This design was run with modified .lib files in place of the original ASAP7 PDK's. Gate delays, capacitances and power were changed (see the excerpt below), so these are not the results of the original ASAP7. The PDK's .lef, .gds and wire RC files are unchanged.

[src/rtl/alu_pkg.sv]
// Shared ALU opcodes, flag bit positions and arbiter state encodings.
// Pure declarations; no latency or flow control of its own.
package alu_pkg;

    localparam int ALU_WIDTH = 32;
    localparam int ALU_OPW   = 3;

    localparam logic [2:0] ALU_ADD = 3'd0;
    localparam logic [2:0] ALU_SUB = 3'd1;
    localparam logic [2:0] ALU_AND = 3'd2;
    localparam logic [2:0] ALU_OR  = 3'd3;
    localparam logic [2:0] ALU_XOR = 3'd4;
    localparam logic [2:0] ALU_SLT = 3'd5;

    // flags vector is {N,Z,C,V}
    localparam int FLAG_N = 3;
    localparam int FLAG_Z = 2;
    localparam int FLAG_C = 1;
    localparam int FLAG_V = 0;

    typedef enum logic [1:0] {
        S_IDLE = 2'd0,
        S_EXEC = 2'd1,
        S_RESP = 2'd2
    } state_t;

endpackage

[src/rtl/alu_share_arbiter_if.sv]
// Two-requester ALU bus: request and response valid/ready channels per port.
// master = requesters, slave = arbiter.
interface alu_share_arbiter_if #(
    parameter int WIDTH = 32,
    parameter int OPW   = 3
);
    logic             req0_valid;
    logic             req0_ready;
    logic [OPW-1:0]   req0_op;
    logic [WIDTH-1:0] req0_a;
    logic [WIDTH-1:0] req0_b;
    logic             rsp0_valid;
    logic             rsp0_ready;
    logic [WIDTH-1:0] rsp0_data;
    logic [3:0]       rsp0_flags;

    logic             req1_valid;
    logic             req1_ready;
    logic [OPW-1:0]   req1_op;
    logic [WIDTH-1:0] req1_a;
    logic [WIDTH-1:0] req1_b;
    logic             rsp1_valid;
    logic             rsp1_ready;
    logic [WIDTH-1:0] rsp1_data;
    logic [3:0]       rsp1_flags;

    modport master (
        output req0_valid, req0_op, req0_a, req0_b, rsp0_ready,
        output req1_valid, req1_op, req1_a, req1_b, rsp1_ready,
        input  req0_ready, rsp0_valid, rsp0_data, rsp0_flags,
        input  req1_ready, rsp1_valid, rsp1_data, rsp1_flags
    );

    modport slave (
        input  req0_valid, req0_op, req0_a, req0_b, rsp0_ready,
        input  req1_valid, req1_op, req1_a, req1_b, rsp1_ready,
        output req0_ready, rsp0_valid, rsp0_data, rsp0_flags,
        output req1_ready, rsp1_valid, rsp1_data, rsp1_flags
    );

endinterface

[src/rtl/alu_core.sv]
// Combinational WIDTH-bit ALU producing result and {N,Z,C,V}.
// Zero latency, no flow control; illegal opcodes return 0 with Z and V set.
module alu_core
    import alu_pkg::*;
#(
    parameter int WIDTH = 32,
    parameter int OPW   = 3
) (
    input  logic [OPW-1:0]   op,
    input  logic [WIDTH-1:0] a,
    input  logic [WIDTH-1:0] b,
    output logic [WIDTH-1:0] r,
    output logic [3:0]       flags
);

    logic [WIDTH:0] sum;
    logic           c;
    logic           v;
    logic           illegal;

    always_comb begin
        sum     = '0;
        r       = '0;
        c       = 1'b0;
        v       = 1'b0;
        illegal = 1'b0;
        case (op)
            ALU_ADD: begin
                sum = {1'b0, a} + {1'b0, b};
                r   = sum[WIDTH-1:0];
                c   = sum[WIDTH];
                v   = (a[WIDTH-1] == b[WIDTH-1]) && (r[WIDTH-1] != a[WIDTH-1]);
            end
            ALU_SUB: begin
                // carry out of a + ~b + 1 is the inverted borrow
                sum = {1'b0, a} + {1'b0, ~b} + {{WIDTH{1'b0}}, 1'b1};
                r   = sum[WIDTH-1:0];
                c   = sum[WIDTH];
                v   = (a[WIDTH-1] != b[WIDTH-1]) && (r[WIDTH-1] != a[WIDTH-1]);
            end
            ALU_AND: r = a & b;
            ALU_OR:  r = a | b;
            ALU_XOR: r = a ^ b;
            ALU_SLT: r = {{(WIDTH-1){1'b0}}, ($signed(a) < $signed(b))};
            default: illegal = 1'b1;
        endcase

        flags = '0;
        if (illegal) begin
            flags[FLAG_Z] = 1'b1;
            flags[FLAG_V] = 1'b1;
        end else begin
            flags[FLAG_N] = r[WIDTH-1];
            flags[FLAG_Z] = (r == '0);
            flags[FLAG_C] = c;
            flags[FLAG_V] = v;
        end
    end

endmodule

[src/rtl/alu_share_arbiter.sv]
// Round-robin share of one registered ALU between two requesters (IDLE->EXEC->RESP).
// Response valid two cycles after the accept cycle; result held until the owner takes it.
module alu_share_arbiter
    import alu_pkg::*;
#(
    parameter int WIDTH = 32,
    parameter int OPW   = 3
) (
    input logic                clk,
    input logic                rst_n,
    alu_share_arbiter_if.slave bus
);

    state_t           state_q, state_d;
    logic             rr_ptr_q;
    logic             owner_q;
    logic [OPW-1:0]   op_q;
    logic [WIDTH-1:0] a_q;
    logic [WIDTH-1:0] b_q;
    logic [WIDTH-1:0] res_q;
    logic [3:0]       flags_q;

    logic             gnt_id;
    logic             accept;
    logic             rsp_fire;
    logic [WIDTH-1:0] alu_r;
    logic [3:0]       alu_flags;

    // a lone requester wins outright; a tie goes to the round-robin pointer
    assign gnt_id = (bus.req0_valid && bus.req1_valid) ? rr_ptr_q : bus.req1_valid;

    always_comb begin
        state_d  = state_q;
        accept   = 1'b0;
        rsp_fire = 1'b0;
        case (state_q)
            S_IDLE: begin
                if (bus.req0_valid || bus.req1_valid) begin
                    accept  = 1'b1;
                    state_d = S_EXEC;
                end
            end
            S_EXEC: state_d = S_RESP;
            S_RESP: begin
                rsp_fire = owner_q ? bus.rsp1_ready : bus.rsp0_ready;
                if (rsp_fire) state_d = S_IDLE;
            end
            default: state_d = S_IDLE;
        endcase
    end

    // ready is masked while reset is held so nothing looks accepted during reset
    assign bus.req0_ready = rst_n && accept && !gnt_id;
    assign bus.req1_ready = rst_n && accept &&  gnt_id;

    assign bus.rsp0_valid = (state_q == S_RESP) && !owner_q;
    assign bus.rsp1_valid = (state_q == S_RESP) &&  owner_q;
    assign bus.rsp0_data  = res_q;
    assign bus.rsp1_data  = res_q;
    assign bus.rsp0_flags = flags_q;
    assign bus.rsp1_flags = flags_q;

    alu_core #(
        .WIDTH (WIDTH),
        .OPW   (OPW)
    ) u_alu_core (
        .op    (op_q),
        .a     (a_q),
        .b     (b_q),
        .r     (alu_r),
        .flags (alu_flags)
    );

    always_ff @(posedge clk or negedge rst_n) begin
        if (!rst_n) begin
            state_q  <= S_IDLE;
            rr_ptr_q <= 1'b0;
            owner_q  <= 1'b0;
            op_q     <= '0;
            a_q      <= '0;
            b_q      <= '0;
            res_q    <= '0;
            flags_q  <= '0;
        end else begin
            state_q <= state_d;
            if (accept) begin
                owner_q <= gnt_id;
                op_q    <= gnt_id ? bus.req1_op : bus.req0_op;
                a_q     <= gnt_id ? bus.req1_a  : bus.req0_a;
                b_q     <= gnt_id ? bus.req1_b  : bus.req0_b;
            end
            if (state_q == S_EXEC) begin
                res_q   <= alu_r;
                flags_q <= alu_flags;
            end
            if (rsp_fire) rr_ptr_q <= ~owner_q;
        end
    end

endmodule

[src/flat_wrapper.sv]
// flat-port wrapper written by rule: the top's interface ports become plain ports
module alu_share_arbiter_flat import alu_pkg::*;
#(
    parameter int WIDTH = 32,
    parameter int OPW   = 3
)
  (clk, rst_n, bus_req0_valid, bus_req0_op, bus_req0_a, bus_req0_b, bus_rsp0_ready, bus_req1_valid, bus_req1_op, bus_req1_a, bus_req1_b, bus_rsp1_ready, bus_req0_ready, bus_rsp0_valid, bus_rsp0_data, bus_rsp0_flags, bus_req1_ready, bus_rsp1_valid, bus_rsp1_data, bus_rsp1_flags);
  alu_share_arbiter_if #(.WIDTH(WIDTH), .OPW(OPW)) bus_i ();
  input logic clk;
  input logic rst_n;
  input wire logic [$bits(bus_i.req0_valid)-1:0] bus_req0_valid;
  input wire logic [$bits(bus_i.req0_op)-1:0] bus_req0_op;
  input wire logic [$bits(bus_i.req0_a)-1:0] bus_req0_a;
  input wire logic [$bits(bus_i.req0_b)-1:0] bus_req0_b;
  input wire logic [$bits(bus_i.rsp0_ready)-1:0] bus_rsp0_ready;
  input wire logic [$bits(bus_i.req1_valid)-1:0] bus_req1_valid;
  input wire logic [$bits(bus_i.req1_op)-1:0] bus_req1_op;
  input wire logic [$bits(bus_i.req1_a)-1:0] bus_req1_a;
  input wire logic [$bits(bus_i.req1_b)-1:0] bus_req1_b;
  input wire logic [$bits(bus_i.rsp1_ready)-1:0] bus_rsp1_ready;
  output wire logic [$bits(bus_i.req0_ready)-1:0] bus_req0_ready;
  output wire logic [$bits(bus_i.rsp0_valid)-1:0] bus_rsp0_valid;
  output wire logic [$bits(bus_i.rsp0_data)-1:0] bus_rsp0_data;
  output wire logic [$bits(bus_i.rsp0_flags)-1:0] bus_rsp0_flags;
  output wire logic [$bits(bus_i.req1_ready)-1:0] bus_req1_ready;
  output wire logic [$bits(bus_i.rsp1_valid)-1:0] bus_rsp1_valid;
  output wire logic [$bits(bus_i.rsp1_data)-1:0] bus_rsp1_data;
  output wire logic [$bits(bus_i.rsp1_flags)-1:0] bus_rsp1_flags;
  assign bus_i.req0_valid = bus_req0_valid;
  assign bus_i.req0_op = bus_req0_op;
  assign bus_i.req0_a = bus_req0_a;
  assign bus_i.req0_b = bus_req0_b;
  assign bus_i.rsp0_ready = bus_rsp0_ready;
  assign bus_i.req1_valid = bus_req1_valid;
  assign bus_i.req1_op = bus_req1_op;
  assign bus_i.req1_a = bus_req1_a;
  assign bus_i.req1_b = bus_req1_b;
  assign bus_i.rsp1_ready = bus_rsp1_ready;
  assign bus_req0_ready = bus_i.req0_ready;
  assign bus_rsp0_valid = bus_i.rsp0_valid;
  assign bus_rsp0_data = bus_i.rsp0_data;
  assign bus_rsp0_flags = bus_i.rsp0_flags;
  assign bus_req1_ready = bus_i.req1_ready;
  assign bus_rsp1_valid = bus_i.rsp1_valid;
  assign bus_rsp1_data = bus_i.rsp1_data;
  assign bus_rsp1_flags = bus_i.rsp1_flags;
  alu_share_arbiter #(.WIDTH(WIDTH), .OPW(OPW)) u_core (.clk(clk), .rst_n(rst_n), .bus(bus_i));
endmodule
[config.mk]
export PLATFORM = asap7
export DESIGN_NAME = alu_share_arbiter_flat
export DESIGN_NICKNAME = d
export VERILOG_FILES = /design/src/rtl/alu_pkg.sv /design/src/rtl/alu_share_arbiter_if.sv /design/src/rtl/alu_core.sv /design/src/rtl/alu_share_arbiter.sv /design/src/flat_wrapper.sv
export SDC_FILE = /design/constraint.sdc
export NUM_CORES = 1
export LEC_CHECK = 0
export ABC_CLOCK_PERIOD_IN_PS = 685
export BUFFER_PORTS_ARGS = -buffer_cell BUFx4_ASAP7_75t_R
export CORE_ASPECT_RATIO = 0.8
export CORE_UTILIZATION = 24
export CORNER = TC
export CTS_CLUSTER_DIAMETER = 8
export DETAILED_ROUTE_END_ITERATION = 16
export PLACE_DENSITY = 0.53
export SYNTH_ARGS = -nofsm -noshare
export SYNTH_HDL_FRONTEND = slang
export SYNTH_HIERARCHICAL = 1
export SYNTH_MINIMUM_KEEP_SIZE = 0
export SYNTH_SLANG_ARGS = --single-unit
export TC_NLDM_LIB_FILES = /design/modified/asap7sc7p5t_AO_RVT_TT_nldm_211120.lib /design/modified/asap7sc7p5t_INVBUF_RVT_TT_nldm_220122.lib /design/modified/asap7sc7p5t_OA_RVT_TT_nldm_211120.lib /design/modified/asap7sc7p5t_SIMPLE_RVT_TT_nldm_211120.lib /design/modified/asap7sc7p5t_SEQ_RVT_TT_nldm_220123.lib
[constraint.sdc]
# times in ps, capacitances in fF
create_clock -name clk -period 685 [get_ports clk]
set_input_delay 68.5 -clock clk [delete_from_list [all_inputs] [get_ports clk]]
set_output_delay 68.5 -clock clk [all_outputs]
set_load 5 [all_outputs]
[asap7_excerpts/config.mk]
# Some lines of asap7/config.mk
# The design's config.mk overrides what is set with ?=.
export DONT_USE_CELLS          = *x1p*_ASAP7* *xp*_ASAP7*
export DONT_USE_CELLS          += SDF* ICG*
export PLACE_DENSITY ?= 0.60
export MIN_ROUTING_LAYER       ?= M2
export MIN_CLK_ROUTING_LAYER   ?= M4
export MAX_ROUTING_LAYER       ?= M7
[asap7_excerpts/tech.lef]
# Some lines of asap7/lef/asap7_tech_1x_201209.lef
LAYER M1
  TYPE ROUTING ;
  DIRECTION VERTICAL ;
  PITCH 0.036 ;
  WIDTH 0.018 ;
END M1
LAYER M2
  TYPE ROUTING ;
  DIRECTION HORIZONTAL ;
  WIDTH 0.018 ;
  PITCH 0.045 0.036 ;
END M2
LAYER M3
  TYPE ROUTING ;
  DIRECTION VERTICAL ;
  PITCH 0.036 ;
  WIDTH 0.018 ;
END M3
LAYER M4
  TYPE ROUTING ;
  DIRECTION HORIZONTAL ;
  PITCH 0.048 ;
  WIDTH 0.024 ;
END M4
LAYER M5
  TYPE ROUTING ;
  DIRECTION VERTICAL ;
  PITCH 0.048 ;
  WIDTH 0.024 ;
END M5
LAYER M6
  TYPE ROUTING ;
  DIRECTION HORIZONTAL ;
  PITCH 0.064 ;
  WIDTH 0.032 ;
END M6
LAYER M7
  TYPE ROUTING ;
  DIRECTION VERTICAL ;
  PITCH 0.064 ;
  WIDTH 0.032 ;
  TYPE ROUTING ;
  DIRECTION VERTICAL ;
END M7
# Some lines of asap7/lef/asap7sc7p5t_28_R_1x_220121a.lef
SITE asap7sc7p5t
  CLASS CORE ;
  SIZE 0.054 BY 0.270 ;
END asap7sc7p5t
[asap7_excerpts/setRC.tcl]
# Some lines of asap7/setRC.tcl
# kohm/um and fF/um, for estimates until the routed wires are extracted.
set_layer_rc -layer M2 -resistance 4.62311E-02 -capacitance 1.84542E-01
set_layer_rc -layer M3 -resistance 3.63251E-02 -capacitance 1.53955E-01
set_layer_rc -layer M4 -resistance 2.03083E-02 -capacitance 1.89434E-01
set_layer_rc -layer M5 -resistance 1.93005E-02 -capacitance 1.71593E-01
set_layer_rc -layer M6 -resistance 1.18619E-02 -capacitance 1.76146E-01
set_layer_rc -layer M7 -resistance 1.25311E-02 -capacitance 1.47030E-01
set_wire_rc -signal -resistance 3.23151E-02 -capacitance 1.73323E-01
set_wire_rc -clock -resistance 5.13971E-02 -capacitance 1.44549E-01
[asap7_excerpts/modified/cells.lib]
/* modified .lib (not the original values) */
/* An excerpt, not the whole library; the values are the modified ones that the flow read. It holds,
   for a selection of cell families, the type with the most instances after synthesis of the first
   run. It also covers part of the worst setup path after synthesis of the first run. Delay tables
   are given for some arcs of that path, cut to the rows and columns near its slews and loads. Where
   several tables fit an arc's edges, the slowest sets its delay; tables that set no delay on this
   path are left out. Further tables are examples, with their first few index points only. Units and
   nominal conditions, the same in each file, are given once. Everything else is left out. */
/* /design/modified/asap7sc7p5t_AO_RVT_TT_nldm_211120.lib (modified) */
library (asap7sc7p5t_AO_RVT_TT_nldm_211120) {
  delay_model : table_lookup;
  capacitive_load_unit (1,ff);
  leakage_power_unit : "1pW";
  time_unit : "1ps";
  voltage_unit : "1V";
  input_threshold_pct_fall : 50;
  input_threshold_pct_rise : 50;
  nom_voltage : 0.7;
  output_threshold_pct_fall : 50;
  output_threshold_pct_rise : 50;
  slew_lower_threshold_pct_fall : 10;
  slew_lower_threshold_pct_rise : 10;
  slew_upper_threshold_pct_fall : 90;
  slew_upper_threshold_pct_rise : 90;
  lu_table_template (delay_template_7x7_x1) {
    variable_1 : input_net_transition;
    variable_2 : total_output_net_capacitance;
  }
  cell (AO21x1_ASAP7_75t_R) {
    area : 0.08748;
    leakage_power () {
      value : 87.3598;
    }
    pin (Y) {
      direction : output;
      function : "(A1 * A2) + (B)";
    }
    pin (A1) {
      direction : input;
      capacitance : 0.67279;
    }
    pin (A2) {
      direction : input;
      capacitance : 0.689724;
    }
    pin (B) {
      direction : input;
      capacitance : 0.690592;
    }
  }
  cell (AOI211x1_ASAP7_75t_R) {
    area : 0.17496;
    pin (Y) {
      direction : output;
      function : "(!A1 * !B * !C) + (!A2 * !B * !C)";
      timing () {
        related_pin : "A1";
        timing_sense : negative_unate;
        timing_type : combinational;
        cell_fall (delay_template_7x7_x1) {
          index_1 ("40, 80, 160");
          index_2 ("0.72, 1.44");
          values ( \
            "30.0314, 36.465", \
            "38.5603, 46.4434", \
            "51.314, 61.1346" \
          );
        }
      }
    }
    pin (A1) {
      direction : input;
      capacitance : 0.993836;
    }
    pin (A2) {
      direction : input;
      capacitance : 1.09512;
    }
    pin (B) {
      direction : input;
      capacitance : 1.06561;
    }
    pin (C) {
      direction : input;
      capacitance : 1.16667;
    }
  }
}
/* /design/modified/asap7sc7p5t_INVBUF_RVT_TT_nldm_220122.lib (modified) */
library (asap7sc7p5t_INVBUF_RVT_TT_nldm_211120) {
  lu_table_template (delay_template_7x7_x1) {
    variable_1 : input_net_transition;
    variable_2 : total_output_net_capacitance;
  }
  cell (BUFx2_ASAP7_75t_R) {
    area : 0.0729;
    leakage_power () {
      value : 85.9484;
    }
    pin (Y) {
      direction : output;
      function : "A";
      timing () {
        related_pin : "A";
        timing_sense : positive_unate;
        timing_type : combinational;
        cell_rise (delay_template_7x7_x1) {
          index_1 ("5, 10");
          index_2 ("1.44, 2.88, 5.76");
          values ( \
            "15.4252, 18.4452, 23.8874", \
            "17.0444, 20.001, 25.5428" \
          );
        }
      }
    }
    pin (A) {
      direction : input;
      capacitance : 0.667849;
    }
  }
  cell (INVx1_ASAP7_75t_R) {
    area : 0.04374;
    leakage_power () {
      value : 23.533;
    }
    pin (Y) {
      direction : output;
      function : "!A";
      timing () {
        related_pin : "A";
        timing_sense : negative_unate;
        timing_type : combinational;
        cell_fall (delay_template_7x7_x1) {
          index_1 ("20, 40, 80, 160");
          index_2 ("5.76, 11.52");
          values ( \
            "30.1897, 50.5749", \
            "38.2034, 58.484", \
            "51.3853, 74.1595", \
            "69.4638, 100.421" \
          );
        }
      }
    }
    pin (A) {
      direction : input;
      capacitance : 0.644725;
    }
  }
}
/* /design/modified/asap7sc7p5t_OA_RVT_TT_nldm_211120.lib (modified) */
library (asap7sc7p5t_OA_RVT_TT_nldm_211120) {
  lu_table_template (delay_template_7x7_x1) {
    variable_1 : input_net_transition;
    variable_2 : total_output_net_capacitance;
  }
  power_lut_template (power_template_7x7_x1) {
    variable_1 : input_transition_time;
    variable_2 : total_output_net_capacitance;
  }
  cell (OA21x2_ASAP7_75t_R) {
    area : 0.10206;
    leakage_power () {
      value : 94.2457;
    }
    pin (Y) {
      direction : output;
      function : "(A1 * B) + (A2 * B)";
      internal_power () {
        related_pin : "B";
        when : "(!A1 * A2)";
        rise_power (power_template_7x7_x1) {
          index_1 ("5, 10, 20");
          index_2 ("1.44, 2.88, 5.76");
          values ( \
            "0.145887, 0.152937, 0.16009", \
            "0.142777, 0.149614, 0.15695", \
            "0.139262, 0.142428, 0.150395" \
          );
        }
      }
    }
    pin (A1) {
      direction : input;
      capacitance : 0.815385;
    }
    pin (A2) {
      direction : input;
      capacitance : 0.85979;
    }
    pin (B) {
      direction : input;
      capacitance : 0.841801;
    }
  }
  cell (OAI21x1_ASAP7_75t_R) {
    area : 0.11664;
    pin (Y) {
      direction : output;
      function : "(!A1 * !A2) + (!B)";
      timing () {
        related_pin : "B";
        timing_sense : negative_unate;
        timing_type : combinational;
        when : "(!A1 * A2)";
        cell_rise (delay_template_7x7_x1) {
          index_1 ("10, 20, 40");
          index_2 ("0.72, 1.44, 2.88");
          values ( \
            "7.37445, 8.94861, 11.777", \
            "9.75859, 11.9082, 15.4117", \
            "12.9812, 16.0437, 20.8691" \
          );
        }
      }
    }
    pin (A1) {
      direction : input;
      capacitance : 1.63523;
    }
    pin (A2) {
      direction : input;
      capacitance : 1.40017;
    }
    pin (B) {
      direction : input;
      capacitance : 1.83851;
    }
  }
}
/* /design/modified/asap7sc7p5t_SIMPLE_RVT_TT_nldm_211120.lib (modified) */
library (asap7sc7p5t_SIMPLE_RVT_TT_nldm_211120) {
  lu_table_template (delay_template_7x7_x1) {
    variable_1 : input_net_transition;
    variable_2 : total_output_net_capacitance;
  }
  power_lut_template (power_template_7x7_x1) {
    variable_1 : input_transition_time;
    variable_2 : total_output_net_capacitance;
  }
  cell (AND2x2_ASAP7_75t_R) {
    area : 0.08748;
    leakage_power () {
      value : 76.3909;
    }
    pin (Y) {
      direction : output;
      function : "(A * B)";
    }
    pin (A) {
      direction : input;
      capacitance : 0.468826;
    }
    pin (B) {
      direction : input;
      capacitance : 0.510532;
    }
  }
  cell (AND3x1_ASAP7_75t_R) {
    area : 0.08748;
    pin (Y) {
      direction : output;
      function : "(A * B * C)";
      timing () {
        related_pin : "C";
        timing_sense : positive_unate;
        timing_type : combinational;
        cell_rise (delay_template_7x7_x1) {
          index_1 ("5, 10");
          index_2 ("0.72, 1.44");
          values ( \
            "31.9232, 37.0589", \
            "33.2696, 38.3966" \
          );
        }
      }
    }
    pin (A) {
      direction : input;
      capacitance : 0.572062;
    }
    pin (B) {
      direction : input;
      capacitance : 0.536425;
    }
    pin (C) {
      direction : input;
      capacitance : 0.535721;
    }
  }
  cell (MAJx2_ASAP7_75t_R) {
    area : 0.13122;
    leakage_power () {
      value : 76.69;
    }
    pin (Y) {
      direction : output;
      function : "(A * B) + (A * C) + (B * C)";
    }
    pin (A) {
      direction : input;
      capacitance : 0.764951;
    }
    pin (B) {
      direction : input;
      capacitance : 1.44347;
    }
    pin (C) {
      direction : input;
      capacitance : 1.22753;
    }
  }
  cell (MAJx3_ASAP7_75t_R) {
    area : 0.1458;
    pin (Y) {
      direction : output;
      function : "(A * B) + (A * C) + (B * C)";
      timing () {
        related_pin : "C";
        timing_sense : positive_unate;
        timing_type : combinational;
        when : "(A * !B)";
        cell_rise (delay_template_7x7_x1) {
          index_1 ("40, 80, 160");
          index_2 ("1.44, 2.88");
          values ( \
            "46.9114, 51.0434", \
            "56.7041, 60.974", \
            "70.6178, 75.1877" \
          );
        }
      }
    }
    pin (A) {
      direction : input;
      capacitance : 0.764183;
    }
    pin (B) {
      direction : input;
      capacitance : 1.44489;
    }
    pin (C) {
      direction : input;
      capacitance : 1.22692;
    }
  }
  cell (NAND2x1_ASAP7_75t_R) {
    area : 0.08748;
    leakage_power () {
      value : 42.8807;
    }
    pin (Y) {
      direction : output;
      function : "(!A) + (!B)";
      timing () {
        related_pin : "A";
        timing_sense : negative_unate;
        timing_type : combinational;
        cell_rise (delay_template_7x7_x1) {
          index_1 ("5, 10, 20");
          index_2 ("0.72, 1.44");
          values ( \
            "10.7922, 13.875", \
            "12.5762, 15.7602", \
            "16.3807, 19.5047" \
          );
        }
      }
      internal_power () {
        related_pin : "B";
        rise_power (power_template_7x7_x1) {
          index_1 ("5, 10");
          index_2 ("0.72, 1.44");
          values ( \
            "0.174506, 0.181447", \
            "0.16764, 0.173079" \
          );
        }
      }
    }
    pin (A) {
      direction : input;
      capacitance : 1.30704;
    }
    pin (B) {
      direction : input;
      capacitance : 1.30724;
    }
  }
  cell (NOR2x1_ASAP7_75t_R) {
    area : 0.08748;
    leakage_power () {
      value : 62.3677;
    }
    pin (Y) {
      direction : output;
      function : "(!A * !B)";
      timing () {
        related_pin : "A";
        timing_sense : negative_unate;
        timing_type : combinational;
        cell_rise (delay_template_7x7_x1) {
          index_1 ("5, 10, 20");
          index_2 ("0.72, 1.44");
          values ( \
            "12.5348, 16.324", \
            "14.5655, 18.3847", \
            "17.7898, 22.0395" \
          );
        }
      }
    }
    pin (A) {
      direction : input;
      capacitance : 1.34182;
    }
    pin (B) {
      direction : input;
      capacitance : 1.36302;
    }
  }
  cell (OR2x2_ASAP7_75t_R) {
    area : 0.08748;
    leakage_power () {
      value : 69.0856;
    }
    pin (Y) {
      direction : output;
      function : "(A) + (B)";
      timing () {
        related_pin : "A";
        timing_sense : positive_unate;
        timing_type : combinational;
        cell_fall (delay_template_7x7_x1) {
          index_1 ("40, 80");
          index_2 ("1.44, 2.88");
          values ( \
            "44.0453, 48.8125", \
            "53.4441, 58.4931" \
          );
        }
      }
    }
    pin (A) {
      direction : input;
      capacitance : 0.577657;
    }
    pin (B) {
      direction : input;
      capacitance : 0.593671;
    }
  }
  cell (TIEHIx1_ASAP7_75t_R) {
    area : 0.04374;
    leakage_power () {
      value : 0.675161;
    }
    pin (H) {
      direction : output;
      function : "1";
    }
  }
  cell (XOR2x2_ASAP7_75t_R) {
    area : 0.16038;
    leakage_power () {
      value : 153.149;
    }
    pin (Y) {
      direction : output;
      function : "(A * !B) + (!A * B)";
      timing () {
        related_pin : "A";
        timing_sense : positive_unate;
        timing_type : combinational;
        when : "!B";
        cell_rise (delay_template_7x7_x1) {
          index_1 ("5, 10");
          index_2 ("1.44, 2.88, 5.76");
          values ( \
            "19.0378, 22.2665, 27.8", \
            "20.0348, 23.2613, 28.7947" \
          );
        }
      }
    }
    pin (A) {
      direction : input;
      capacitance : 1.27996;
    }
    pin (B) {
      direction : input;
      capacitance : 1.35112;
    }
  }
}
/* /design/modified/asap7sc7p5t_SEQ_RVT_TT_nldm_220123.lib (modified) */
library (asap7sc7p5t_SEQ_RVT_TT_nldm_220123) {
  lu_table_template (delay_template_7x7) {
    variable_1 : input_net_transition;
    variable_2 : total_output_net_capacitance;
  }
  power_lut_template (passive_power_template_7x1) {
    variable_1 : input_transition_time;
  }
  cell (DFFASRHQNx1_ASAP7_75t_R) {
    area : 0.37908;
    leakage_power () {
      value : 112.536;
    }
    pin (QN) {
      direction : output;
      function : "IQN";
      timing () {
        related_pin : "CLK";
        timing_sense : non_unate;
        timing_type : rising_edge;
        cell_rise (delay_template_7x7) {
          index_1 ("5, 10");
          index_2 ("1.44, 2.88");
          values ( \
            "78.4969, 90.3522", \
            "80.8919, 92.7553" \
          );
        }
      }
    }
    pin (CLK) {
      direction : input;
      capacitance : 0.467528;
      internal_power () {
        when : "(!D * !RESETN * !SETN * !QN)";
        rise_power (passive_power_template_7x1) {
          index_1 ("5, 10, 20");
          values ( \
            "0.18691, 0.184876, 0.18146" \
          );
        }
      }
    }
    pin (D) {
      direction : input;
      capacitance : 0.567296;
    }
    pin (RESETN) {
      direction : input;
      capacitance : 0.747188;
    }
    pin (SETN) {
      direction : input;
      capacitance : 1.09024;
    }
    ff (IQN,IQNN) {
      clear : "!SETN";
      clocked_on : "CLK";
      next_state : "!D";
      preset : "!RESETN";
    }
  }
}
# results with the modified .lib
== The excerpt's cells in the synthesized netlist of the first run ==
{| class="wikitable"
|+ Cells by type
! cell type !! number !! area of all instances (um2)
|-
| INVx1 || 195 || 8.529
|-
| NAND2x1 || 124 || 10.848
|-
| BUFx2 || 119 || 8.675
|-
| AO21x1 || 118 || 10.323
|-
| OA21x2 || 108 || 11.022
|-
| DFFASRHQNx1 || 107 || 40.562
|-
| OAI21x1 || 89 || 10.381
|-
| AND2x2 || 75 || 6.561
|-
| AND3x1 || 68 || 5.949
|-
| MAJx2 || 67 || 8.792
|-
| OR2x2 || 41 || 3.587
|-
| XOR2x2 || 39 || 6.255
|-
| NOR2x1 || 39 || 3.412
|-
| AOI211x1 || 12 || 2.100
|-
| MAJx3 || 1 || 0.146
|-
| TIEHIx1 || 1 || 0.044
|-
| types not in the excerpt (36) || 323 || 43.740
|-
| total || 1,526 || 180.923
|}

== Cell delays on the worst setup path before layout of the first run ==
No wires, ideal clock.

* Path kind: flip-flop to flip-flop
* Clock arrival at the launching flip-flop: 0.0 ps

{| class="wikitable"
|+ Arcs
! cell type !! pins !! edges !! input slew (ps) !! fanout !! load capacitance (fF) !! cell delay (ps) !! output arrival (ps)
|-
| DFFASRHQNx1 || CLK to QN || rise to rise || 0.0 || 2 || 1.94 || 80.2 || 80.2
|-
| INVx1 || A to Y || rise to fall || 42.9 || 8 || 10.41 || 55.7 || 135.9
|-
| FAx1 || B to CON || fall to rise || 80.8 || 2 || 2.57 || 82.7 || 218.6
|-
| MAJx3 || C to Y || rise to rise || 104.5 || 3 || 2.40 || 63.9 || 282.5
|-
| AO21x1 || A2 to Y || rise to rise || 23.4 || 4 || 3.32 || 45.3 || 327.7
|-
| AO21x1 || A2 to Y || rise to rise || 45.5 || 4 || 3.52 || 52.3 || 380.0
|-
| AOI211x1 || A1 to Y || rise to fall || 48.2 || 2 || 1.39 || 38.1 || 418.1
|-
| OR2x2 || A to Y || fall to fall || 51.3 || 3 || 2.48 || 50.2 || 468.3
|-
| AO221x1 || A1 to Y || fall to fall || 21.5 || 3 || 3.53 || 60.5 || 528.8
|-
| AO221x1 || A2 to Y || fall to fall || 41.7 || 1 || 1.84 || 58.0 || 586.8
|-
| OAI21x1 || B to Y || fall to rise || 27.9 || 2 || 1.14 || 12.5 || 599.3
|-
| AND5x1 || A to Y || rise to rise || 23.1 || 1 || 0.99 || 54.6 || 653.9
|-
| AND2x4 || A to Y || rise to rise || 26.1 || 1 || 0.54 || 28.4 || 682.3
|-
| AND3x1 || C to Y || rise to rise || 9.6 || 1 || 0.68 || 32.9 || 715.2
|-
| AO21x1 || B to Y || rise to rise || 17.6 || 1 || 0.57 || 23.4 || 738.6
|}

* Data arrival time: 738.6 ps
* Data required time: 652.0 ps
* Slack: -86.6 ps

# results with the modified .lib
==> results of run 1 <==
## worst max-delay path by stage
stage	to	slack [ps]
floorplan	u_core/bus.rsp0_flags[2]$_DFFE_PN0P_	-63
global placement	u_core/bus.rsp0_flags[2]$_DFFE_PN0P_	-83
detailed placement	u_core/bus.rsp0_flags[2]$_DFFE_PN0P_	-87
CTS	u_core/bus.rsp0_flags[2]$_DFFE_PN0P_	-62
global route	u_core/bus.rsp0_flags[2]$_DFFE_PN0P_	-84
finish	u_core/bus.rsp0_flags[2]$_DFFE_PN0P_	-65
## stage by stage
| stage | hold slack [ps] | area (sq um) |
|---|---|---|
| global route | 8.71 | 230 |
| detailed placement | 82.1 | 226 |
| global placement | 82.4 | 226 |
| finish | 9.06 | 230 |
| floorplan | 39.1 | 186 |
| CTS | 13.2 | 230 |
## routing by layer
metal | track usage [%] | vias up
M2 | 21.0 | 8770
M6 | 0 | 0
M7 | 0 | -
M5 | 1.10 | 0
M3 | 13.2 | 887
M1 | - | 6008
M4 | 3.05 | 83
## critical path: cells and delay by family (launching register included)
| kind | cells | cell delay (ps) |
|---|---|---|
| AND/OR/NAND/NOR | 5 | 210 |
| buffers and inverters | 4 | 81 |
| flip-flops | 1 | 91 |
| adder cells (fa/ha/maj) | 2 | 123 |
| AO/OA/AOI/OAI | 7 | 217 |
## flip-flops by register name (all words and copies together) (netlist names)
name and count:
u_core/a_q 32, u_core/b_q 32, u_core/bus.rsp0_data 32, u_core/bus.rsp0_flags 4
u_core/op_q 3, u_core/state_q 2, u_core/owner_q 1, u_core/rr_ptr_q 1
## synthesized netlist by cell type, drive strengths merged, types with 2 or more instances
| master | instances | share of area [%] |
|---|---|---|
| NOR3 | 4 | 0.35 |
| XNOR2 | 18 | 1.6 |
| AND3 | 68 | 3.3 |
| AO21 | 119 | 5.8 |
| OA22 | 4 | 0.32 |
| AND2 | 81 | 4.1 |
| AND5 | 4 | 0.26 |
| AO222 | 9 | 0.87 |
| NAND2 | 124 | 6.0 |
| XOR2 | 39 | 3.5 |
| AOI211 | 12 | 1.2 |
| OR3 | 19 | 0.92 |
| OR4 | 11 | 0.62 |
| OAI21 | 89 | 5.7 |
| OA211 | 30 | 1.9 |
| AO221 | 16 | 1.3 |
| AO22 | 2 | 0.15 |
| OA31 | 6 | 0.73 |
| AND4 | 11 | 0.63 |
| BUF | 147 | 6.5 |
| OA21 | 108 | 6.1 |
| NAND3 | 6 | 0.53 |
| AOI21 | 34 | 2.2 |
| INV | 199 | 4.9 |
| DFFASRHQN | 107 | 22 |
| MAJ | 68 | 4.9 |
| AOI22 | 73 | 5.9 |
| NOR2 | 40 | 2.0 |
| AO31 | 3 | 0.39 |
| OR2 | 41 | 2.0 |
| AOI221 | 8 | 0.90 |
| AO211 | 4 | 0.52 |
| FA | 2 | 0.23 |
| OAI22 | 3 | 0.24 |
| OA222 | 2 | 0.19 |
| AO32 | 14 | 0.91 |
## area by class of cell
type | instances | area [sq um]
multi-input cells | 1072 | 120
flip-flops and latches | 107 | 40.6
clock buffers | 11 | 2.07
well taps | 226 | 6.59
clock inverters | 5 | 1.24
fillers | 3532 | 514
repair buffers | 473 | 46.5
tie cells | 107 | 4.68
inverters | 199 | 8.94
## cell usage in the layout, fill, tap and decap left out, drive strengths merged, types with 6 or more instances in the layout
cell type	Yosys	routed
AND2	81	81
OA21	108	108
NAND2	124	124
AOI21	34	34
DFFASRHQN	107	107
XOR2	39	39
XNOR2	18	18
NOR2	40	40
AND4	11	11
NAND3	6	6
AOI221	8	8
AO221	16	16
OA211	30	30
OR3	19	19
INV	199	201
AO32	14	14
AO21	119	119
OA31	6	6
TIEHI	1	107
OR4	11	11
AOI211	12	12
BUF	147	484
MAJ	68	68
AOI22	73	73
OR2	41	41
AND3	68	68
OAI21	89	89
AO222	9	9
## kinds of logic after synthesis
family | after synthesis | synth area share [%]
compound gates | 536 | 35.3
xor+xnor | 57 | 5.09
fa+ha+maj | 70 | 5.17
buf+inv | 346 | 11.4
flops | 107 | 22.4
other cells | 1 | 0.0242
simple gates | 409 | 20.7
## what timing repair did
item                       in CTS  in global routing
resized for setup               1                  2
hold endpoints to repair        0                  0
pin swaps                      24                 14
setup endpoints to repair       3                  5
setup buffers                   7                  5
==> metrics.md, run 1 <==
| Metric | Value |
|---|---|
| Synthesis warning total | `34` |
| Clock tree root buffer cell | `BUFx8_ASAP7_75t_R` |
| Worst setup path startpoint | `u_core/a_q[0]$_DFFE_PN0P_` |
| Average wire length per cell after detail routing | `2.60 um` |
| Async set or reset register ratio after synthesis | `100%` |
| Transition at the pin with the smallest max-transition slack | `254 ps` |
| Post-synthesis cell area | `181 sq um` |
| Total routed wire length on the M2 layer | `2.68 mm` |
| Detail Placement HPWL | `4.76 mm` |
| Cell Count Post-Placement | `2,171` |
| End-of-flow core utilization | `31.0%` |
| Count of buffers inserted at the top-level ports | `215` |
| Cells after synthesis | `1,526` |
| Diodes inserted | `0` |
| Maximum clock path buffer count | `2` |
| Worst setup margin | `-64.6 ps` |
| Main flop type after synthesis | `DFFASRHQNx1_ASAP7_75t_R` |
| Crit path capture type | `register` |
| Fraction of layout cells with a size suffix above 1 | `46.5%` |
| Worst slew margin | `20.7%` |
| Synth unique cells | `52` |
| Number of global-route vias before repair | `14.1k` |
| Initial core utilization | `24.3%` |
| Wire length of the first global-routing pass | `8.44 mm` |
| Number of buffers created by CTS | `9` |
| Final cell count without fillers | `2,200` |
| Detailed Route WL | `5.72 mm` |
| Number of primary I/O pins | `216` |
| Max Fanout on Critical Path | `3` |
| Area of the core | `744 sq um` |
| Maximum level of the CTS H-tree | `3` |
| WL M3 | `2.34 mm` |
| Time the final worst path needs with I/O delays and setup | `750 ps` |
| Critical path arrival | `783 ps` |
| GRT Overall Usage | `7.79%` |
| Worst min-delay path class | `input pin to asynchronous set/reset pin` |
| Final Wtd Congestion | `0.605` |
| Residual DRC count | `0` |
| Register-to-register setup slack | `-65 ps` |
| Total via count in the routed design | `15.7k` |
| Reg-to-reg endpoint | `u_core/bus.rsp0_flags[2]$_DFFE_PN0P_` |
| Chain of cells forming the critical path | `INVx2, BUFx3, AND2x4, FAx1, MAJx3, AO21x2, AO21x2, AOI211x1, BUFx3, BUFx3, OA21x2, OAI21x1, AO32x1, AND5x1, AND5x1, AND2x4, AND3x1, AO21x1` |
| Register bit count reported by yosys | `107` |
| Worst path required time | `718 ps` |
| Portion of the post-synthesis area used by sequential elements | `22.4%` |
| Grt ovf | `0` |
| Setup violation total in the final timing report | `3` |
| Status | `complete, but fails checks` |
| Clock tree from TritonCTS | `built` |
| Setup crit start kind | `register` |
| Final worst-path cycle share | `109%` |
| Post-placement worst setup slack | `-87.5 ps` |
| Number of pins exceeding their max-slew limit in the final report | `0` |
| Number of clock sinks | `107` |
| Area Overhead vs Synth | `27.4%` |
| Vert. Die Dim | `26.6 um` |
| Delay of the slowest critical-path stage | `91 ps` |
| Syn_area_per_cell | `0.119 sq um` |
| NumNets Final | `2,111` |
| Total Negative Setup Slacks | `-140 ps` |
| Highest achievable clock rate | `1.33 GHz` |
| Number of DRC violations after detailed-routing iteration 0 | `330` |
| Antenna Nets Post-Route | `0` |
| Floorplan die area | `868 sq um` |
| Largest net degree at the start of global routing | `62` |
| Worst setup path category | `register to register` |
| DR WL M4 | `615 um` |
| Die Width | `32.7 um` |
| Number of detailed-route iterations in the first pass | `4` |
| Violations in the final reports | `negative setup slack` |
| Most Frequent Cell on Critical Path | `BUFx3_ASAP7_75t_R` |
| Worst path slowest cell | `DFFASRHQNx1_ASAP7_75t_R` |
| Clock network latency to the later pin of the worst-skew pair | `58 ps` |
| Count of max-cap constraint violations | `0` |
| Final Hold Fails | `0` |
| CTS clock-pin slew for the worst setup and hold paths | `21 ps` |
| Setup repair after global routing missed its margin | `true` |
| Uppermost metal layer occupied by signal nets | `M5` |
| Startpoint of the most critical register-to-register path | `u_core/a_q[0]$_DFFE_PN0P_` |
| Row Count | `90` |
| Number of buffers inserted by hold repair at cts | `0` |
| Detail-routed via count per cell | `7.16` |
| Setup clock skew after layout | `5.26 ps` |
| Worst reg-to-reg path cell count | `18` |
Power of run 1 is not shown: default switching activity piles up to over one toggle a cycle in this logic, so the estimate is an artifact.
==> run 2, diff against run 1 <==
Settings changed: PLACE_DENSITY 0.53 to 0.48.
# results with the modified .lib
==> metrics.md, run 2 (synthesis gave the netlist of run 1 again) <==
| Metric | Value |
|---|---|
| Total via count in the routed design | `15.8k (was 15.7k)` |
| Worst setup margin | `-78.4 ps (was -64.6 ps)` |
| Die Width | `32.7 um (unchanged)` |
| Residual DRC count | `0 (unchanged)` |
| Most common cell after layout, fill and taps aside | `BUFx3_ASAP7_75t_R (unchanged)` |
| Worst path required time | `718 ps (about the same)` |
| Fraction of layout cells with a size suffix above 1 | `47.2% (was 46.5%)` |
| Maximum level of the CTS H-tree | `3 (unchanged)` |
| Area Overhead vs Synth | `28.7% (was 27.4%)` |
| Post-placement worst setup slack | `-90.3 ps (was -87.5 ps)` |
| Dpl cell area | `227 sq um (was 226 sq um)` |
| Setup clock skew after layout | `7.18 ps (was 5.26 ps)` |
| Transition at the pin with the smallest max-transition slack | `225 ps (was 254 ps)` |
| Grt M3 use | `13.6% (was 13.2%)` |
| Highest achievable clock rate | `1.31 GHz (was 1.33 GHz)` |
| Worst reg-to-reg path cell count | `17 (was 18)` |
| Setup violation total in the final timing report | `3 (unchanged)` |
| Final Wtd Congestion | `0.612 (was 0.605)` |
| Final Hold Fails | `0 (unchanged)` |
| Number of primary I/O pins | `216 (unchanged)` |
| Clock network latency to the later pin of the worst-skew pair | `61 ps (was 58 ps)` |
| Startpoint of the most critical register-to-register path | `u_core/a_q[0]$_DFFE_PN0P_ (unchanged)` |
| Worst slew margin | `29.8% (was 20.7%)` |
| CTS clock-pin slew for the worst setup and hold paths | `25 ps (was 21 ps)` |
| Routing usage on M2 | `21.9% (was 21.0%)` |
| Grt ovf | `0 (unchanged)` |
| Row Count | `90 (unchanged)` |
| Detailed Route WL | `5.85 mm (was 5.72 mm)` |
| Critical path arrival | `796 ps (was 783 ps)` |
| Violations in the final reports | `negative setup slack (unchanged)` |
| Most congested layer reported by global routing | `M2 (unchanged)` |
| Crit path capture type | `register (unchanged)` |
| Clock tree root buffer cell | `BUFx8_ASAP7_75t_R (unchanged)` |
| Number of buffers created by CTS | `9 (unchanged)` |
| Average wire length per cell after detail routing | `2.63 um (was 2.60 um)` |
| Detail-routed via count per cell | `7.10 (was 7.16)` |
| Number of DRC violations after detailed-routing iteration 0 | `270 (was 330)` |
| Initial core utilization | `24.3% (unchanged)` |
| WHS | `14.2 ps (was 9.06 ps)` |
| Setup crit start kind | `register (unchanged)` |
| Setup repair after global routing missed its margin | `true (unchanged)` |
| Clock tree from TritonCTS | `built (unchanged)` |
| Floorplan die area | `868 sq um (unchanged)` |
| Detail Placement HPWL | `4.90 mm (was 4.76 mm)` |
| Delay of the slowest critical-path stage | `95 ps (was 91 ps)` |
| Count of buffers inserted at the top-level ports | `215 (unchanged)` |
| Largest delay contributor family on the critical path | `simple AND/OR/NAND/NOR gates (was compound AO/OA/AOI/OAI gates)` |
| Total Negative Setup Slacks | `-134 ps (was -140 ps)` |
| Number of global-route vias before repair | `14.3k (was 14.1k)` |
| Worst min-delay path class | `input pin to asynchronous set/reset pin (unchanged)` |
| Maximum clock path buffer count | `2 (unchanged)` |
| Time the final worst path needs with I/O delays and setup | `763 ps (was 750 ps)` |
| Commonest cells after routing, fill and taps aside | `BUFx3_ASAP7_75t_R (261), BUFx4_ASAP7_75t_R (215), INVx1_ASAP7_75t_R (187) (was BUFx3_ASAP7_75t_R (229), BUFx4_ASAP7_75t_R (215), INVx1_ASAP7_75t_R (188))` |
| Number of pins exceeding their max-slew limit in the final report | `0 (unchanged)` |
| Global routing usage on M4 | `2.65% (was 3.05%)` |
| Largest net degree at the start of global routing | `72 (was 62)` |
| Antenna Nets Post-Route | `0 (unchanged)` |
| Worst path slowest cell | `DFFASRHQNx1_ASAP7_75t_R (unchanged)` |
| Wire length of the first global-routing pass | `8.61 mm (was 8.44 mm)` |
| Max Fanout on Critical Path | `2 (was 3)` |
| Status | `complete, but fails checks (unchanged)` |
| NumNets Final | `2,137 (was 2,111)` |
| Number of clock sinks | `107 (unchanged)` |
| Worst setup path category | `register to register (unchanged)` |
| GRT Overall Usage | `8.03% (was 7.79%)` |
| Area of the core | `744 sq um (unchanged)` |
| Register-to-register setup slack | `-78 ps (was -65 ps)` |
| Reg-to-reg endpoint | `u_core/bus.rsp0_flags[2]$_DFFE_PN0P_ (unchanged)` |
| Final worst-path cycle share | `111% (was 109%)` |
| Chain of cells forming the critical path | `INVx2, INVx2, AND2x4, FAx1, INVx1, AO21x1, AO221x1, AO32x1, AO222x2, NOR3x1, AND4x1, AND4x1, AND5x1, AND5x1, AND2x4, AND3x1, AO21x1 (was INVx2, BUFx3, AND2x4, FAx1, MAJx3, AO21x2, AO21x2, AOI211x1, BUFx3, BUFx3, OA21x2, OAI21x1, AO32x1, AND5x1, AND5x1, AND2x4, AND3x1, AO21x1)` |
| Vert. Die Dim | `26.6 um (unchanged)` |
| Diodes inserted | `0 (unchanged)` |
| Final cell area excluding filler cells | `233 sq um (was 230 sq um)` |
| Combined buffer and inverter count along the critical path | `3 (was 4)` |
| Number of detailed-route iterations in the first pass | `4 (unchanged)` |
| Count of max-cap constraint violations | `0 (unchanged)` |
run 2: through the flow:
stage | std cells | util (%)
detailed placement | 2195 | 30.6
global placement | 2195 | 30.6
global route | 2226 | 31.3
floorplan | 1632 | -
finish | 2226 | 31.3
CTS | 2216 | 31.1
run 2: timing repair:
action,CTS,global route
pin swaps,15,10
hold buffers,0,0
resized for setup,2,2
setup endpoints to repair,5,5
setup buffers,5,10
run 2: routing by layer:
layer | vias to the layer above | share of wire (%) | routed length, um
M1 | 6059 | - | -
M2 | 8763 | 48 | 2820
M3 | 881 | 41 | 2390
M4 | 92 | 9.4 | 547
M5 | 0 | 1.6 | 94
M6 | 0 | 0 | 0
M7 | - | 0 | 0
run 2: layout make-up:
| class | instances | area [sq um] |
|---|---|---|
| Fill cell | 3680 | 511 |
| Timing Repair Buffer | 499 | 48.8 |
| Clock inverter | 7 | 1.90 |
| Clock buffer | 9 | 1.57 |
| Inverter | 199 | 8.95 |
| Multi-Input combinational cell | 1072 | 120 |
| Tie cell | 107 | 4.68 |
| Tap cell | 226 | 6.59 |
| Sequential cell | 107 | 40.6 |
run 2: worst max path at each step:
| stage | cells after the start | startpoint | endpoint | slack, ps |
|---|---|---|---|---|
| 5_1_grt | 17 | u_core/a_q[0]$_DFFE_PN0P_ | u_core/bus.rsp0_flags[2]$_DFFE_PN0P_ | -100 |
| 3_3_place_gp | 17 | u_core/a_q[0]$_DFFE_PN0P_ | u_core/bus.rsp0_flags[2]$_DFFE_PN0P_ | -87 |
| 4_1_cts | 17 | u_core/a_q[0]$_DFFE_PN0P_ | u_core/bus.rsp0_flags[2]$_DFFE_PN0P_ | -79 |
| 6_report | 17 | u_core/a_q[0]$_DFFE_PN0P_ | u_core/bus.rsp0_flags[2]$_DFFE_PN0P_ | -78 |
| 3_5_place_dp | 17 | u_core/a_q[0]$_DFFE_PN0P_ | u_core/bus.rsp0_flags[2]$_DFFE_PN0P_ | -90 |
| 2_1_floorplan | 15 | u_core/b_q[0]$_DFFE_PN0P_ | u_core/bus.rsp0_flags[2]$_DFFE_PN0P_ | -63 |
Power of run 2 is left out for the same reason.
==> run 3, diff against run 2 <==
Settings changed: ABC_CLOCK_PERIOD_IN_PS 685 to 900, GPL_ROUTABILITY_DRIVEN from default to 0, PLACE_DENSITY 0.48 to 0.46.
Clock period 685 ps to 900 ps, I/O delays scaled along.
# results with the modified .lib
==> metrics.md, run 3 (synthesis gave the netlist of run 1 again) <==
| Metric | Value |
|---|---|
| Total via count in the routed design | `14.9k (was 15.8k)` |
| Count of max-cap constraint violations | `0 (unchanged)` |
| Cell Count Post-Placement | `1,950 (was 2,195)` |
| Final worst-path cycle share | `92.3% (was 111%)` |
| Clock network latency to the later pin of the worst-skew pair | `62 ps (was 61 ps)` |
| Setup violation total in the final timing report | `0 (was 3)` |
| GRT Overall Usage | `7.88% (was 8.03%)` |
| Total Negative Setup Slacks | `0 ps (was -134 ps)` |
| Worst slew margin | `-6.64% (was 29.8%)` |
| NumNets Final | `1,878 (was 2,137)` |
| Worst ir drop on vdd | `2.33 mV` |
| Residual DRC count | `0 (unchanged)` |
| Status | `complete, but fails checks (unchanged)` |
| Power density of the placed cells | `10,900 nW/um^2` |
| Register-to-register setup slack | `69 ps (was -78 ps)` |
| Number of primary I/O pins | `216 (unchanged)` |
| Vert. Die Dim | `26.6 um (unchanged)` |
| Number of global-route vias before repair | `13.4k (was 14.3k)` |
| Area of the core | `744 sq um (unchanged)` |
| Die Width | `32.7 um (unchanged)` |
| Leakage power | `85.2 nW` |
| Largest net degree at the start of global routing | `96 (was 72)` |
| Number of buffers inserted by hold repair at cts | `0 (unchanged)` |
| Number of DRC violations after detailed-routing iteration 0 | `383 (was 270)` |
| Number of instances resized during post-cts repair | `0 (was 2)` |
| Number of buffers created by CTS | `9 (unchanged)` |
| CTS clock-pin slew for the worst setup and hold paths | `22 ps (was 25 ps)` |
| Max Fanout on Critical Path | `8 (was 2)` |
| Initial core utilization | `24.3% (unchanged)` |
| Area Overhead vs Synth | `15.4% (was 28.7%)` |
| End-of-flow core utilization | `28.1% (was 31.3%)` |
| Number of detailed-route iterations in the first pass | `4 (unchanged)` |
| Critical path arrival | `862 ps (was 796 ps)` |
| Diodes inserted | `0 (unchanged)` |
| Worst path required time | `931 ps (was 718 ps)` |
| Setup clock skew after layout | `9.07 ps (was 7.18 ps)` |
| Count of buffers inserted at the top-level ports | `215 (unchanged)` |
| Violations in the final reports | `max-slew violations (was negative setup slack)` |
| Final cell count without fillers | `1,967 (was 2,226)` |
| Setup crit start kind | `register (unchanged)` |
| Clock power share | `4.1%` |
| Maximum level of the CTS H-tree | `3 (unchanged)` |
| Reg-to-reg endpoint | `u_core/bus.rsp0_flags[2]$_DFFE_PN0P_ (unchanged)` |
| Row Count | `90 (unchanged)` |
| Internal power summed over all cells | `0.930 mW` |
| Worst min-delay path class | `input pin to asynchronous set/reset pin (unchanged)` |
| Number of clock sinks | `107 (unchanged)` |
| Worst reg-to-reg path cell count | `14 (was 17)` |
| Antenna Nets Post-Route | `0 (unchanged)` |
| Wire length of the first global-routing pass | `8.38 mm (was 8.61 mm)` |
| Commonest cells after routing, fill and taps aside | `BUFx4_ASAP7_75t_R (215), INVx1_ASAP7_75t_R (194), NAND2x1_ASAP7_75t_R (124) (was BUFx3_ASAP7_75t_R (261), BUFx4_ASAP7_75t_R (215), INVx1_ASAP7_75t_R (187))` |
| Net Sw Frac | `59.2%` |
| Final Hold Fails | `0 (unchanged)` |
| Worst setup path startpoint | `u_core/b_q[1]$_DFFE_PN0P_ (was u_core/a_q[0]$_DFFE_PN0P_)` |
| Highest achievable clock rate | `1.20 GHz (was 1.31 GHz)` |
| Most common cell after layout, fill and taps aside | `BUFx4_ASAP7_75t_R (was BUFx3_ASAP7_75t_R)` |
| Fraction of layout cells with a size suffix above 1 | `38.7% (was 47.2%)` |
| Startpoint of the most critical register-to-register path | `u_core/b_q[1]$_DFFE_PN0P_ (was u_core/a_q[0]$_DFFE_PN0P_)` |
| Time the final worst path needs with I/O delays and setup | `831 ps (was 763 ps)` |
| Grt ovf | `0 (unchanged)` |
| Post-placement worst setup slack | `73.3 ps (was -90.3 ps)` |
| Detailed Route WL | `5.78 mm (was 5.85 mm)` |
| Floorplan die area | `868 sq um (unchanged)` |
| Average wire length per cell after detail routing | `2.94 um (was 2.63 um)` |
| Setup repair after global routing missed its margin | `false (was true)` |
| Transition at the pin with the smallest max-transition slack | `341 ps (was 225 ps)` |
| Detail Placement HPWL | `4.68 mm (was 4.90 mm)` |
| Flop pwr share | `9.7%` |
| Combinational share of power | `86.2%` |
| Clock tree from TritonCTS | `built (unchanged)` |
| Worst setup margin | `69.3 ps (was -78.4 ps)` |
| Count of buffers added by post-CTS timing repair for setup | `0 (was 5)` |
| Number of pins exceeding their max-slew limit in the final report | `26 (was 0)` |
| Worst setup path category | `register to register (unchanged)` |
| Maximum clock path buffer count | `2 (unchanged)` |
| Critical path capture point | `u_core/bus.rsp0_flags[2]$_DFFE_PN0P_ (unchanged)` |
| Fill cells | `3,555 (was 3,680)` |
| Psw | `1.35 mW` |
| Clock tree root buffer cell | `BUFx8_ASAP7_75t_R (unchanged)` |
| Detail-routed via count per cell | `7.57 (was 7.10)` |
| Crit path capture type | `register (unchanged)` |
-- run 3: area by class of cell --
class	instances	area [sq um]	area share, %
clock inverters	7	2.11	1.01
well taps	226	6.59	3.16
multi-input cells	1072	120	57.3
tie cells	107	4.68	2.24
flip-flops and latches	107	40.6	19.4
inverters	199	8.85	4.24
repair buffers	240	24.7	11.8
clock buffers	9	1.57	0.754
-- run 3: worst min-delay path by stage --
stage | startpoint | to | slack (ps) | cells after the start
3_3_place_gp | u_core/a_q[14]$_DFFE_PN0P_ | u_core/a_q[14]$_DFFE_PN0P_ | 83 | 1
2_1_floorplan | rst_n | u_core/a_q[0]$_DFFE_PN0P_ | 61 | 0
3_5_place_dp | u_core/a_q[24]$_DFFE_PN0P_ | u_core/a_q[24]$_DFFE_PN0P_ | 84 | 1
4_1_cts | rst_n | u_core/bus.rsp0_flags[3]$_DFFE_PN0P_ | 31 | 1
5_1_grt | rst_n | u_core/bus.rsp0_flags[3]$_DFFE_PN0P_ | 27 | 1
6_report | rst_n | u_core/bus.rsp0_flags[3]$_DFFE_PN0P_ | 27 | 1
-- run 3: power groups by stage --
stage	registers, mW	logic (mW)	clock network, mW
after global routing	0.227	2.06	0.0997
after CTS	0.223	1.96	0.0958
after global placement	0.225	1.96	0
after floorplan	0.212	1.71	0
final	0.222	1.97	0.0925
after detailed placement	0.226	1.96	0
-- run 3: worst max-delay path, stage by stage, from the launching register on --
cell                     delay (ps)
DFFASRHQNx1_ASAP7_75t_R          93
INVx1_ASAP7_75t_R                60
FAx1_ASAP7_75t_R                 95
MAJx3_ASAP7_75t_R                68
AO21x1_ASAP7_75t_R               48
AO21x1_ASAP7_75t_R               57
AOI211x1_ASAP7_75t_R             43
OR2x2_ASAP7_75t_R                54
AO221x1_ASAP7_75t_R              63
AO221x1_ASAP7_75t_R              59
OAI21x1_ASAP7_75t_R              14
AND5x1_ASAP7_75t_R               56
AND2x4_ASAP7_75t_R               29
AND3x1_ASAP7_75t_R               34
AO21x1_ASAP7_75t_R               25
-- run 3: metal layers --
metal  vias to the layer above  wire (um)  track usage (%)
M7                           -          0                0
M6                           0          0                0
M5                           0         85             1.15
M4                          81        523             2.59
M3                         818       2330             13.0
M2                        8460       2840             22.0
M1                        5541          -                -
-- run 3: through the flow --
stage / total power [mW] / hold slack, ps / area [sq um]
finish: 2.28 / 26.7 / 209
global route: 2.38 / 27.4 / 209
CTS: 2.28 / 30.8 / 208
detailed placement: 2.19 / 84.0 / 205
global placement: 2.18 / 83.2 / 205
floorplan: 1.92 / 60.6 / 186
(Power assumes the default switching activity.)
